**config.mk**
```make
export PLATFORM = asap7
export DESIGN_NAME = teclado_senha
export DESIGN_NICKNAME = d
export VERILOG_FILES = /design/src/rtl/fechadura_pkg.sv /design/src/rtl/varredura_matricial.sv /design/src/rtl/teclado_senha.sv
export SDC_FILE = /design/constraint.sdc
export NUM_CORES = 1
export LEC_CHECK = 0
export BUFFER_PORTS_ARGS = -buffer_cell BUFx2_ASAP7_75t_R
export CAP_MARGIN = 15
export CORE_ASPECT_RATIO = 0.5
export CORE_MARGIN = 1.5
export CORE_UTILIZATION = 55
export CORNER = BC
export CTS_CLUSTER_DIAMETER = 50
export DETAILED_ROUTE_END_ITERATION = 8
export GPL_TIMING_DRIVEN = 1
export PLACE_DENSITY = 0.8
export SETUP_SLACK_MARGIN = 2.0
export SYNTH_ARGS = -nofsm -noshare
export SYNTH_HDL_FRONTEND = slang
export SYNTH_HIERARCHICAL = 1
export SYNTH_MINIMUM_KEEP_SIZE = 0
export SYNTH_SLANG_ARGS = --single-unit
```
**constraint.sdc**
```tcl
# times in ps, capacitances in fF
create_clock -name clk -period 300 [get_ports clk]
set_input_delay 90 -clock clk [delete_from_list [all_inputs] [get_ports clk]]
set_output_delay 90 -clock clk [all_outputs]
set_load 1 [all_outputs]
```
**src/rtl/fechadura_pkg.sv**
```systemverilog
// Shared definitions for the electronic lock: password container, special
// key codes, keypad scan FSM states and small decoding helpers.
package fechadura_pkg;

    localparam int N_DIGITOS = 20;

    localparam logic [3:0] KEY_AST      = 4'hA;
    localparam logic [3:0] KEY_HASH     = 4'hB;
    localparam logic [3:0] DIGITO_VAZIO = 4'hF;

    // digits[0] is the newest digit; unused slots hold DIGITO_VAZIO
    typedef struct packed {
        logic [N_DIGITOS-1:0][3:0] digits;
    } senhaPac_t;

    typedef enum logic [1:0] {
        VARRE       = 2'd0,
        DEBOUNCE    = 2'd1,
        PRESSIONADO = 2'd2,
        SOLTA       = 2'd3
    } estado_t;

    // Password with every slot empty
    function automatic senhaPac_t senha_vazia();
        senhaPac_t s;
        for (int i = 0; i < N_DIGITOS; i++) begin
            s.digits[i] = DIGITO_VAZIO;
        end
        return s;
    endfunction

    // Keypad position (row, column 0-2) to key code
    function automatic logic [3:0] mapa_tecla(input logic [1:0] lin, input logic [1:0] col);
        logic [3:0] codigo;
        if (lin == 2'd3) begin
            case (col)
                2'd0:    codigo = KEY_AST;
                2'd1:    codigo = 4'd0;
                default: codigo = KEY_HASH;
            endcase
        end else begin
            codigo = ({2'b00, lin} * 4'd3) + {2'b00, col} + 4'd1;
        end
        return codigo;
    endfunction

endpackage

```
**src/rtl/varredura_matricial.sv**
```systemverilog
// 4x4 keypad scanner: row rotation, 2-flop column synchronizer, debounce and
// release filtering. Emits exactly one key_pulse per debounced key press.
module varredura_matricial
    import fechadura_pkg::*;
#(
    parameter int UM_SEGUNDO  = 1000,
    parameter int SCAN_CICLOS = 4
) (
    input  logic       clk,
    input  logic       rst,
    input  logic [3:0] col_matricial,
    output logic [3:0] lin_matricial,
    output logic [3:0] key_code,
    output logic       key_pulse,
    output logic       em_debounce
);

    localparam int DEB_CICLOS = UM_SEGUNDO / 10;
    localparam int DW         = $clog2(DEB_CICLOS + 1);
    localparam int SW         = $clog2(SCAN_CICLOS + 1);

    logic [3:0]    col_s1_r;
    logic [3:0]    col_s2_r;
    estado_t       estado_r;
    logic [3:0]    lin_r;
    logic [SW-1:0] scan_cnt_r;
    logic [DW-1:0] deb_cnt_r;
    logic [1:0]    lin_lat_r;
    logic [1:0]    col_lat_r;
    logic [3:0]    key_code_r;
    logic          key_pulse_r;

    logic [1:0]    lin_atual_s;
    logic [1:0]    primeira_col_s;
    logic          tem_col_s;

    // Two-flop synchronizer for the asynchronous, pulled-up columns
    always_ff @(posedge clk) begin
        if (rst) begin
            col_s1_r <= 4'hF;
            col_s2_r <= 4'hF;
        end else begin
            col_s1_r <= col_matricial;
            col_s2_r <= col_s1_r;
        end
    end

    // Index of the row currently driven low
    always_comb begin
        case (lin_r)
            4'b1110: lin_atual_s = 2'd0;
            4'b1101: lin_atual_s = 2'd1;
            4'b1011: lin_atual_s = 2'd2;
            4'b0111: lin_atual_s = 2'd3;
            default: lin_atual_s = 2'd0;
        endcase
    end

    // Lowest low column among 0-2 wins; column 3 is not populated
    always_comb begin
        tem_col_s = 1'b1;
        if (!col_s2_r[0]) begin
            primeira_col_s = 2'd0;
        end else if (!col_s2_r[1]) begin
            primeira_col_s = 2'd1;
        end else if (!col_s2_r[2]) begin
            primeira_col_s = 2'd2;
        end else begin
            primeira_col_s = 2'd0;
            tem_col_s      = 1'b0;
        end
    end

    // Scan / debounce / hold / release state machine with registered outputs.
    // Columns are only trusted from the third cycle of a row on, once the
    // synchronizer reflects the row actually being driven.
    always_ff @(posedge clk) begin
        if (rst) begin
            estado_r    <= VARRE;
            lin_r       <= 4'b1110;
            scan_cnt_r  <= '0;
            deb_cnt_r   <= '0;
            lin_lat_r   <= 2'd0;
            col_lat_r   <= 2'd0;
            key_code_r  <= 4'd0;
            key_pulse_r <= 1'b0;
        end else begin
            key_pulse_r <= 1'b0;
            case (estado_r)
                VARRE: begin
                    if ((scan_cnt_r >= SW'(2)) && tem_col_s) begin
                        lin_lat_r  <= lin_atual_s;
                        col_lat_r  <= primeira_col_s;
                        deb_cnt_r  <= '0;
                        scan_cnt_r <= '0;
                        estado_r   <= DEBOUNCE;
                    end else if (scan_cnt_r == SW'(SCAN_CICLOS - 1)) begin
                        scan_cnt_r <= '0;
                        lin_r      <= {lin_r[2:0], lin_r[3]};
                    end else begin
                        scan_cnt_r <= scan_cnt_r + SW'(1);
                    end
                end
                DEBOUNCE: begin
                    if (!col_s2_r[col_lat_r]) begin
                        if (deb_cnt_r == DW'(DEB_CICLOS - 1)) begin
                            key_pulse_r <= 1'b1;
                            key_code_r  <= mapa_tecla(lin_lat_r, col_lat_r);
                            deb_cnt_r   <= '0;
                            estado_r    <= PRESSIONADO;
                        end else begin
                            deb_cnt_r <= deb_cnt_r + DW'(1);
                        end
                    end else begin
                        deb_cnt_r  <= '0;
                        scan_cnt_r <= '0;
                        estado_r   <= VARRE;
                    end
                end
                PRESSIONADO: begin
                    if (col_s2_r[col_lat_r]) begin
                        deb_cnt_r <= '0;
                        estado_r  <= SOLTA;
                    end else begin
                        estado_r <= PRESSIONADO;
                    end
                end
                SOLTA: begin
                    if (col_s2_r[2:0] != 3'b111) begin
                        deb_cnt_r <= '0;
                    end else if (deb_cnt_r == DW'(DEB_CICLOS - 1)) begin
                        deb_cnt_r  <= '0;
                        scan_cnt_r <= '0;
                        estado_r   <= VARRE;
                    end else begin
                        deb_cnt_r <= deb_cnt_r + DW'(1);
                    end
                end
                default: begin
                    estado_r   <= VARRE;
                    scan_cnt_r <= '0;
                    deb_cnt_r  <= '0;
                end
            endcase
        end
    end

    assign lin_matricial = lin_r;
    assign key_code      = key_code_r;
    assign key_pulse     = key_pulse_r;
    assign em_debounce   = (estado_r == DEBOUNCE);

endmodule

```
**src/rtl/teclado_senha.sv**
```systemverilog
// Password keypad: collects debounced digits into a 20-digit buffer, clears
// it on '*' or inactivity, and publishes it on '#'.
module teclado_senha
    import fechadura_pkg::*;
#(
    parameter int UM_SEGUNDO  = 1000,
    parameter int SCAN_CICLOS = 4
) (
    input  logic       clk,
    input  logic       rst,
    input  logic       teclado_en,
    input  logic [3:0] col_matricial,
    output logic [3:0] lin_matricial,
    output senhaPac_t  digitos_value,
    output logic       digitos_valid
);

    localparam int TMAX = 5 * UM_SEGUNDO;
    localparam int TW   = $clog2(TMAX + 1);

    logic [3:0]    key_code_s;
    logic          key_pulse_s;
    logic          em_debounce_s;

    senhaPac_t     buf_r;
    senhaPac_t     valor_r;
    logic          valid_r;
    logic [TW-1:0] tmo_cnt_r;
    logic          descarta_r;

    senhaPac_t     base_s;
    senhaPac_t     buf_nxt_s;
    senhaPac_t     valor_nxt_s;
    logic          valid_nxt_s;
    logic          buf_cheio_s;
    logic          expira_s;
    logic          evento_s;

    varredura_matricial #(
        .UM_SEGUNDO  (UM_SEGUNDO),
        .SCAN_CICLOS (SCAN_CICLOS)
    ) u_varredura (
        .clk           (clk),
        .rst           (rst),
        .col_matricial (col_matricial),
        .lin_matricial (lin_matricial),
        .key_code      (key_code_s),
        .key_pulse     (key_pulse_s),
        .em_debounce   (em_debounce_s)
    );

    assign buf_cheio_s = (buf_r.digits[0] != DIGITO_VAZIO);
    assign expira_s    = buf_cheio_s && (tmo_cnt_r == TW'(TMAX - 1));
    assign evento_s    = key_pulse_s && teclado_en && !descarta_r;
    // An expiring timeout clears first, so a same-cycle digit lands on an empty buffer
    assign base_s      = expira_s ? senha_vazia() : buf_r;

    // Next buffer / output contents from the accepted key event
    always_comb begin
        buf_nxt_s   = base_s;
        valor_nxt_s = valor_r;
        valid_nxt_s = 1'b0;
        if (!teclado_en) begin
            buf_nxt_s = senha_vazia();
        end else if (evento_s) begin
            if (key_code_s <= 4'd9) begin
                buf_nxt_s.digits = {base_s.digits[N_DIGITOS-2:0], key_code_s};
            end else if (key_code_s == KEY_AST) begin
                buf_nxt_s = senha_vazia();
            end else if (key_code_s == KEY_HASH) begin
                if (base_s.digits[0] != DIGITO_VAZIO) begin
                    valor_nxt_s = base_s;
                    valid_nxt_s = 1'b1;
                    buf_nxt_s   = senha_vazia();
                end else begin
                    buf_nxt_s = base_s;
                end
            end else begin
                buf_nxt_s = base_s;
            end
        end else begin
            buf_nxt_s = base_s;
        end
    end

    // Buffer, output register, inactivity timer and enable-drop tracking
    always_ff @(posedge clk) begin
        if (rst) begin
            buf_r      <= senha_vazia();
            valor_r    <= senha_vazia();
            valid_r    <= 1'b0;
            tmo_cnt_r  <= '0;
            descarta_r <= 1'b0;
        end else begin
            buf_r   <= buf_nxt_s;
            valor_r <= valor_nxt_s;
            valid_r <= valid_nxt_s;
            // A debounce that saw the enable drop must not deliver its key
            descarta_r <= em_debounce_s && (descarta_r || !teclado_en);
            if (key_pulse_s) begin
                tmo_cnt_r <= '0;
            end else if (!buf_cheio_s || expira_s) begin
                tmo_cnt_r <= '0;
            end else begin
                tmo_cnt_r <= tmo_cnt_r + TW'(1);
            end
        end
    end

    assign digitos_value = valor_r;
    assign digitos_valid = valid_r;

endmodule

```
==> metrics <==
Setup violations, final 0; Compound-Gate Fraction of Synth Area 0.255; number of global-route vias before repair 7,600; Synth warnings 33; Final Instance Area 137 sq um; Sw Pwr 0.420 mW; P&R area growth vs syn 6.21%; Reg power frac 0.581; clock network power share 0.362; Slew @ Worst Pin 291 ps; adder-cell share of the synthesized area 0; Initial Util 0.566; GPL Wtd Cong 0.540; IO Pins 92; Worst Hold Path Cells 1; outcome completed; largest family of logic cells by synthesized area compound AO/OA/AOI/OAI gates; Cells after DPL 1,111; first-pass GRT wire length 3.57 mm; Simple-Gate Fraction of Synth Area 0.152; fin nets 1,053; die extent in x 24.7 um; Main synth FF type DFFHQNx1; Leak 91.9 nW; VDD IR-drop max 5.79 mV; Critical Path End Type register; fillers 1,188; Seq cells post-synth 208; Post-Route WL 2.14 mm; Sum Neg Setup Slack 0 ps; switch share 0.228; pwr dens 13,400 nW/um^2; Hold Crit Class register to register; row cnt 39; Final min period 262 ps; CP arrival 306 ps; Slew headroom 0.0899; Peak Freq 3820 MHz; Root Driver BUFx8; Die ar. 341 sq um; register area share after synthesis 0.470; fin. max-slew vios 0; Endpoint, Worst Hold u_varredura/col_s2_r[2]$_SDFF_PP1_; n_diodes 0; post-detailed-route count of antenna-violating nets 0; Syn Std Cell Area 129 sq um; Final Hold Viols 0; # hold bufs at CTS 0; per-cell routed wire length 1.89 um; H-tree depth 1; Worst Path Required 344 ps; Port Buf Inserts 91; total of max-cap violations 0; Reg2Reg Setup Slack 38 ps; Reg2Reg Depth 6; crit share post-route 0.873; clk buf depth 3; syn_nets 1,001; largest net degree at the start of global routing 93; total power 1.84 mW; Startpoint Class register; Fin Hold WS 30.3 ps; Most Crowded Layer GR M2; # resized after CTS 0; hpwl dp 1.51 mm; xor and xnor area share after synthesis 0.00745; Worst R2R Start tmo_cnt_r[0]$_SDFF_PP0_; M4 usage 0.0168; RSZ-0062 raised after global routing false; DR DRC count 0; Comb pwr share 0.057; Internal 1.42 mW; Worst Setup SP tmo_cnt_r[0]$_SDFF_PP0_; fraction of registers with async set/reset 0; Total GRT Usage 0.0744; DR pass1 iterations 4; setup bufs post-CTS 0; Die H 13.8 um; initial drt markers 220; clock-pin slew on the worst setup and hold paths 16 ps; FF-to-FF End buf_r[36]$_SDFF_PP1_; Hold Startpoint u_varredura/col_s1_r[2]$_SDFF_PP1_; grt ovf 0; CTS sink count 208; vias per cell 7.31; M3 Resource Use GR 0.156; CTS buffer count 11; Clk Latency, worst-skew pair 61 ps; synth unique cells 38; M2 Use GR 0.176; Mean Syn Cell Area 0.130 sq um; fraction of layout cells with a size suffix above 1 0.197; DP Area 133 sq um; Crit Path Max Fanout 31; Non-Filler Instances 1,128; clock skew 6.62 ps; via count 8,250; clock tree from TritonCTS built; post-synthesis cell count 994; critical path type register to register; core area 228 sq um
[routing by layer]
metal	routed length [um]	part of all wire	up-vias
M1	-	-	3390
M2	877	0.41	4380
M3	1080	0.50	391
M4	129	0.060	89
M5	51	0.024	0
M6	0	0	0
M7	0	0	-
[kinds of logic (layout without fill, tap and decap cells)]
family,Yosys count,count (layout)
compound gates,300,300
buf+inv,263,319
simple gates,217,217
flops,208,208
xor+xnor,6,6
[how the worst max path moves through the flow]
stage / cells past startpoint / slack [ps] / endpoint
2_1_floorplan: 7 / 49 / buf_r[76]$_SDFF_PP1_
3_3_place_gp: 6 / 35 / buf_r[31]$_SDFF_PP1_
3_5_place_dp: 6 / 33 / buf_r[63]$_SDFF_PP1_
4_1_cts: 6 / 41 / buf_r[63]$_SDFF_PP1_
5_1_grt: 6 / 32 / buf_r[39]$_SDFF_PP1_
6_report: 6 / 38 / buf_r[36]$_SDFF_PP1_
[flip-flops by register name, indices dropped and copies added (netlist names)]
name and cells:
digitos_value 80, u_varredura/key_code 4, u_varredura/lin_lat_r 2, u_varredura/key_pulse 1
u_varredura/lin_matricial 4, u_varredura/scan_cnt_r 3, u_varredura/col_s2_r 4, u_varredura/estado_r 2
u_varredura/col_lat_r 2, tmo_cnt_r 13, u_varredura/deb_cnt_r 7, buf_r 80
digitos_valid 1, descarta_r 1, u_varredura/col_s1_r 4
[worst max-delay path, cell delays in order, from the launching register on]
cell	delay, ps
DFFHQNx1	49
OR3x1	34
OR4x1	36
OR2x2	26
OA211x2	31
BUFx6f	22
AOI22x1	23
[per-stage QoR]
| step | util | setup slack [ps] |
|---|---|---|
| 3_3_place_gp | 0.585 | 35.0 |
| 5_1_grt | 0.601 | 32.0 |
| 3_5_place_dp | 0.585 | 33.4 |
| 4_1_cts | 0.601 | 41.2 |
| 2_1_floorplan | - | 49.2 |
| 6_report | 0.601 | 38.2 |
[area by class of cell]
cell class	count	area, sq um	share of cell area
Sequential cell	208	60.7	0.442
Timing Repair Buffer	108	8.47	0.0618
Clock buffer	16	3.59	0.0262
Tap cell	78	2.27	0.0166
Multi-Input combinational cell	523	53.5	0.390
Clock inverter	1	0.0729	0.000532
Inverter	194	8.60	0.0627
[power groups by stage]
| stage | Combinational, mW | Sequential [mW] | Clock (mW) |
|---|---|---|---|
| after floorplan | 0.110 | 1.10 | 0 |
| after global placement | 0.102 | 1.11 | 0 |
| after detailed placement | 0.104 | 1.11 | 0 |
| after CTS | 0.104 | 1.07 | 0.670 |
| after global routing | 0.108 | 1.07 | 0.698 |
| final | 0.104 | 1.07 | 0.666 |
[cell usage in the layout (no fill, tap or decap), types with 2 or more instances in the layout]
cell type,synthesis,layout
AND2x2,13,13
XNOR2x2,2,2
OR2x2,16,16
OA21x2,13,13
INVx1,191,190
BUFx4f,4,3
XOR2x2,4,4
INVx3,2,3
AO21x1,168,168
OR5x1,4,4
AO31x2,2,2
OA211x2,18,18
AO221x1,4,4
AND3x1,22,21
AOI22x1,76,76
OR3x1,89,89
BUFx6f,2,6
DFFHQNx1,208,208
OAI21x1,9,9
BUFx8,0,3
BUFx2,50,93
AND3x2,3,4
OR4x1,8,8
NOR2x1,16,16
NAND3x1,3,3
BUFx3,8,11
OR3x2,3,3
AOI21x1,3,3
BUFx16f,0,8
AO32x1,2,2
NAND2x1,38,38
[Yosys cell counts (5+ instances only)]
library cell  number  area share
BUFx3              8      0.0054
AND2x2            13      0.0088
BUFx2             50       0.028
OR4x1              8      0.0063
OA21x2            13       0.010
INVx1            191       0.065
OAI21x1            9      0.0081
DFFHQNx1         208        0.47
AND3x1            22       0.015
NAND2x1           38       0.026
AO21x1           168        0.11
OA211x2           18       0.016
BUFx12f            5       0.010
OR2x2             16       0.011
NOR2x1            16       0.011
AOI22x1           76       0.086
OR3x1             89       0.060
Power figures use the tool's default switching activity.
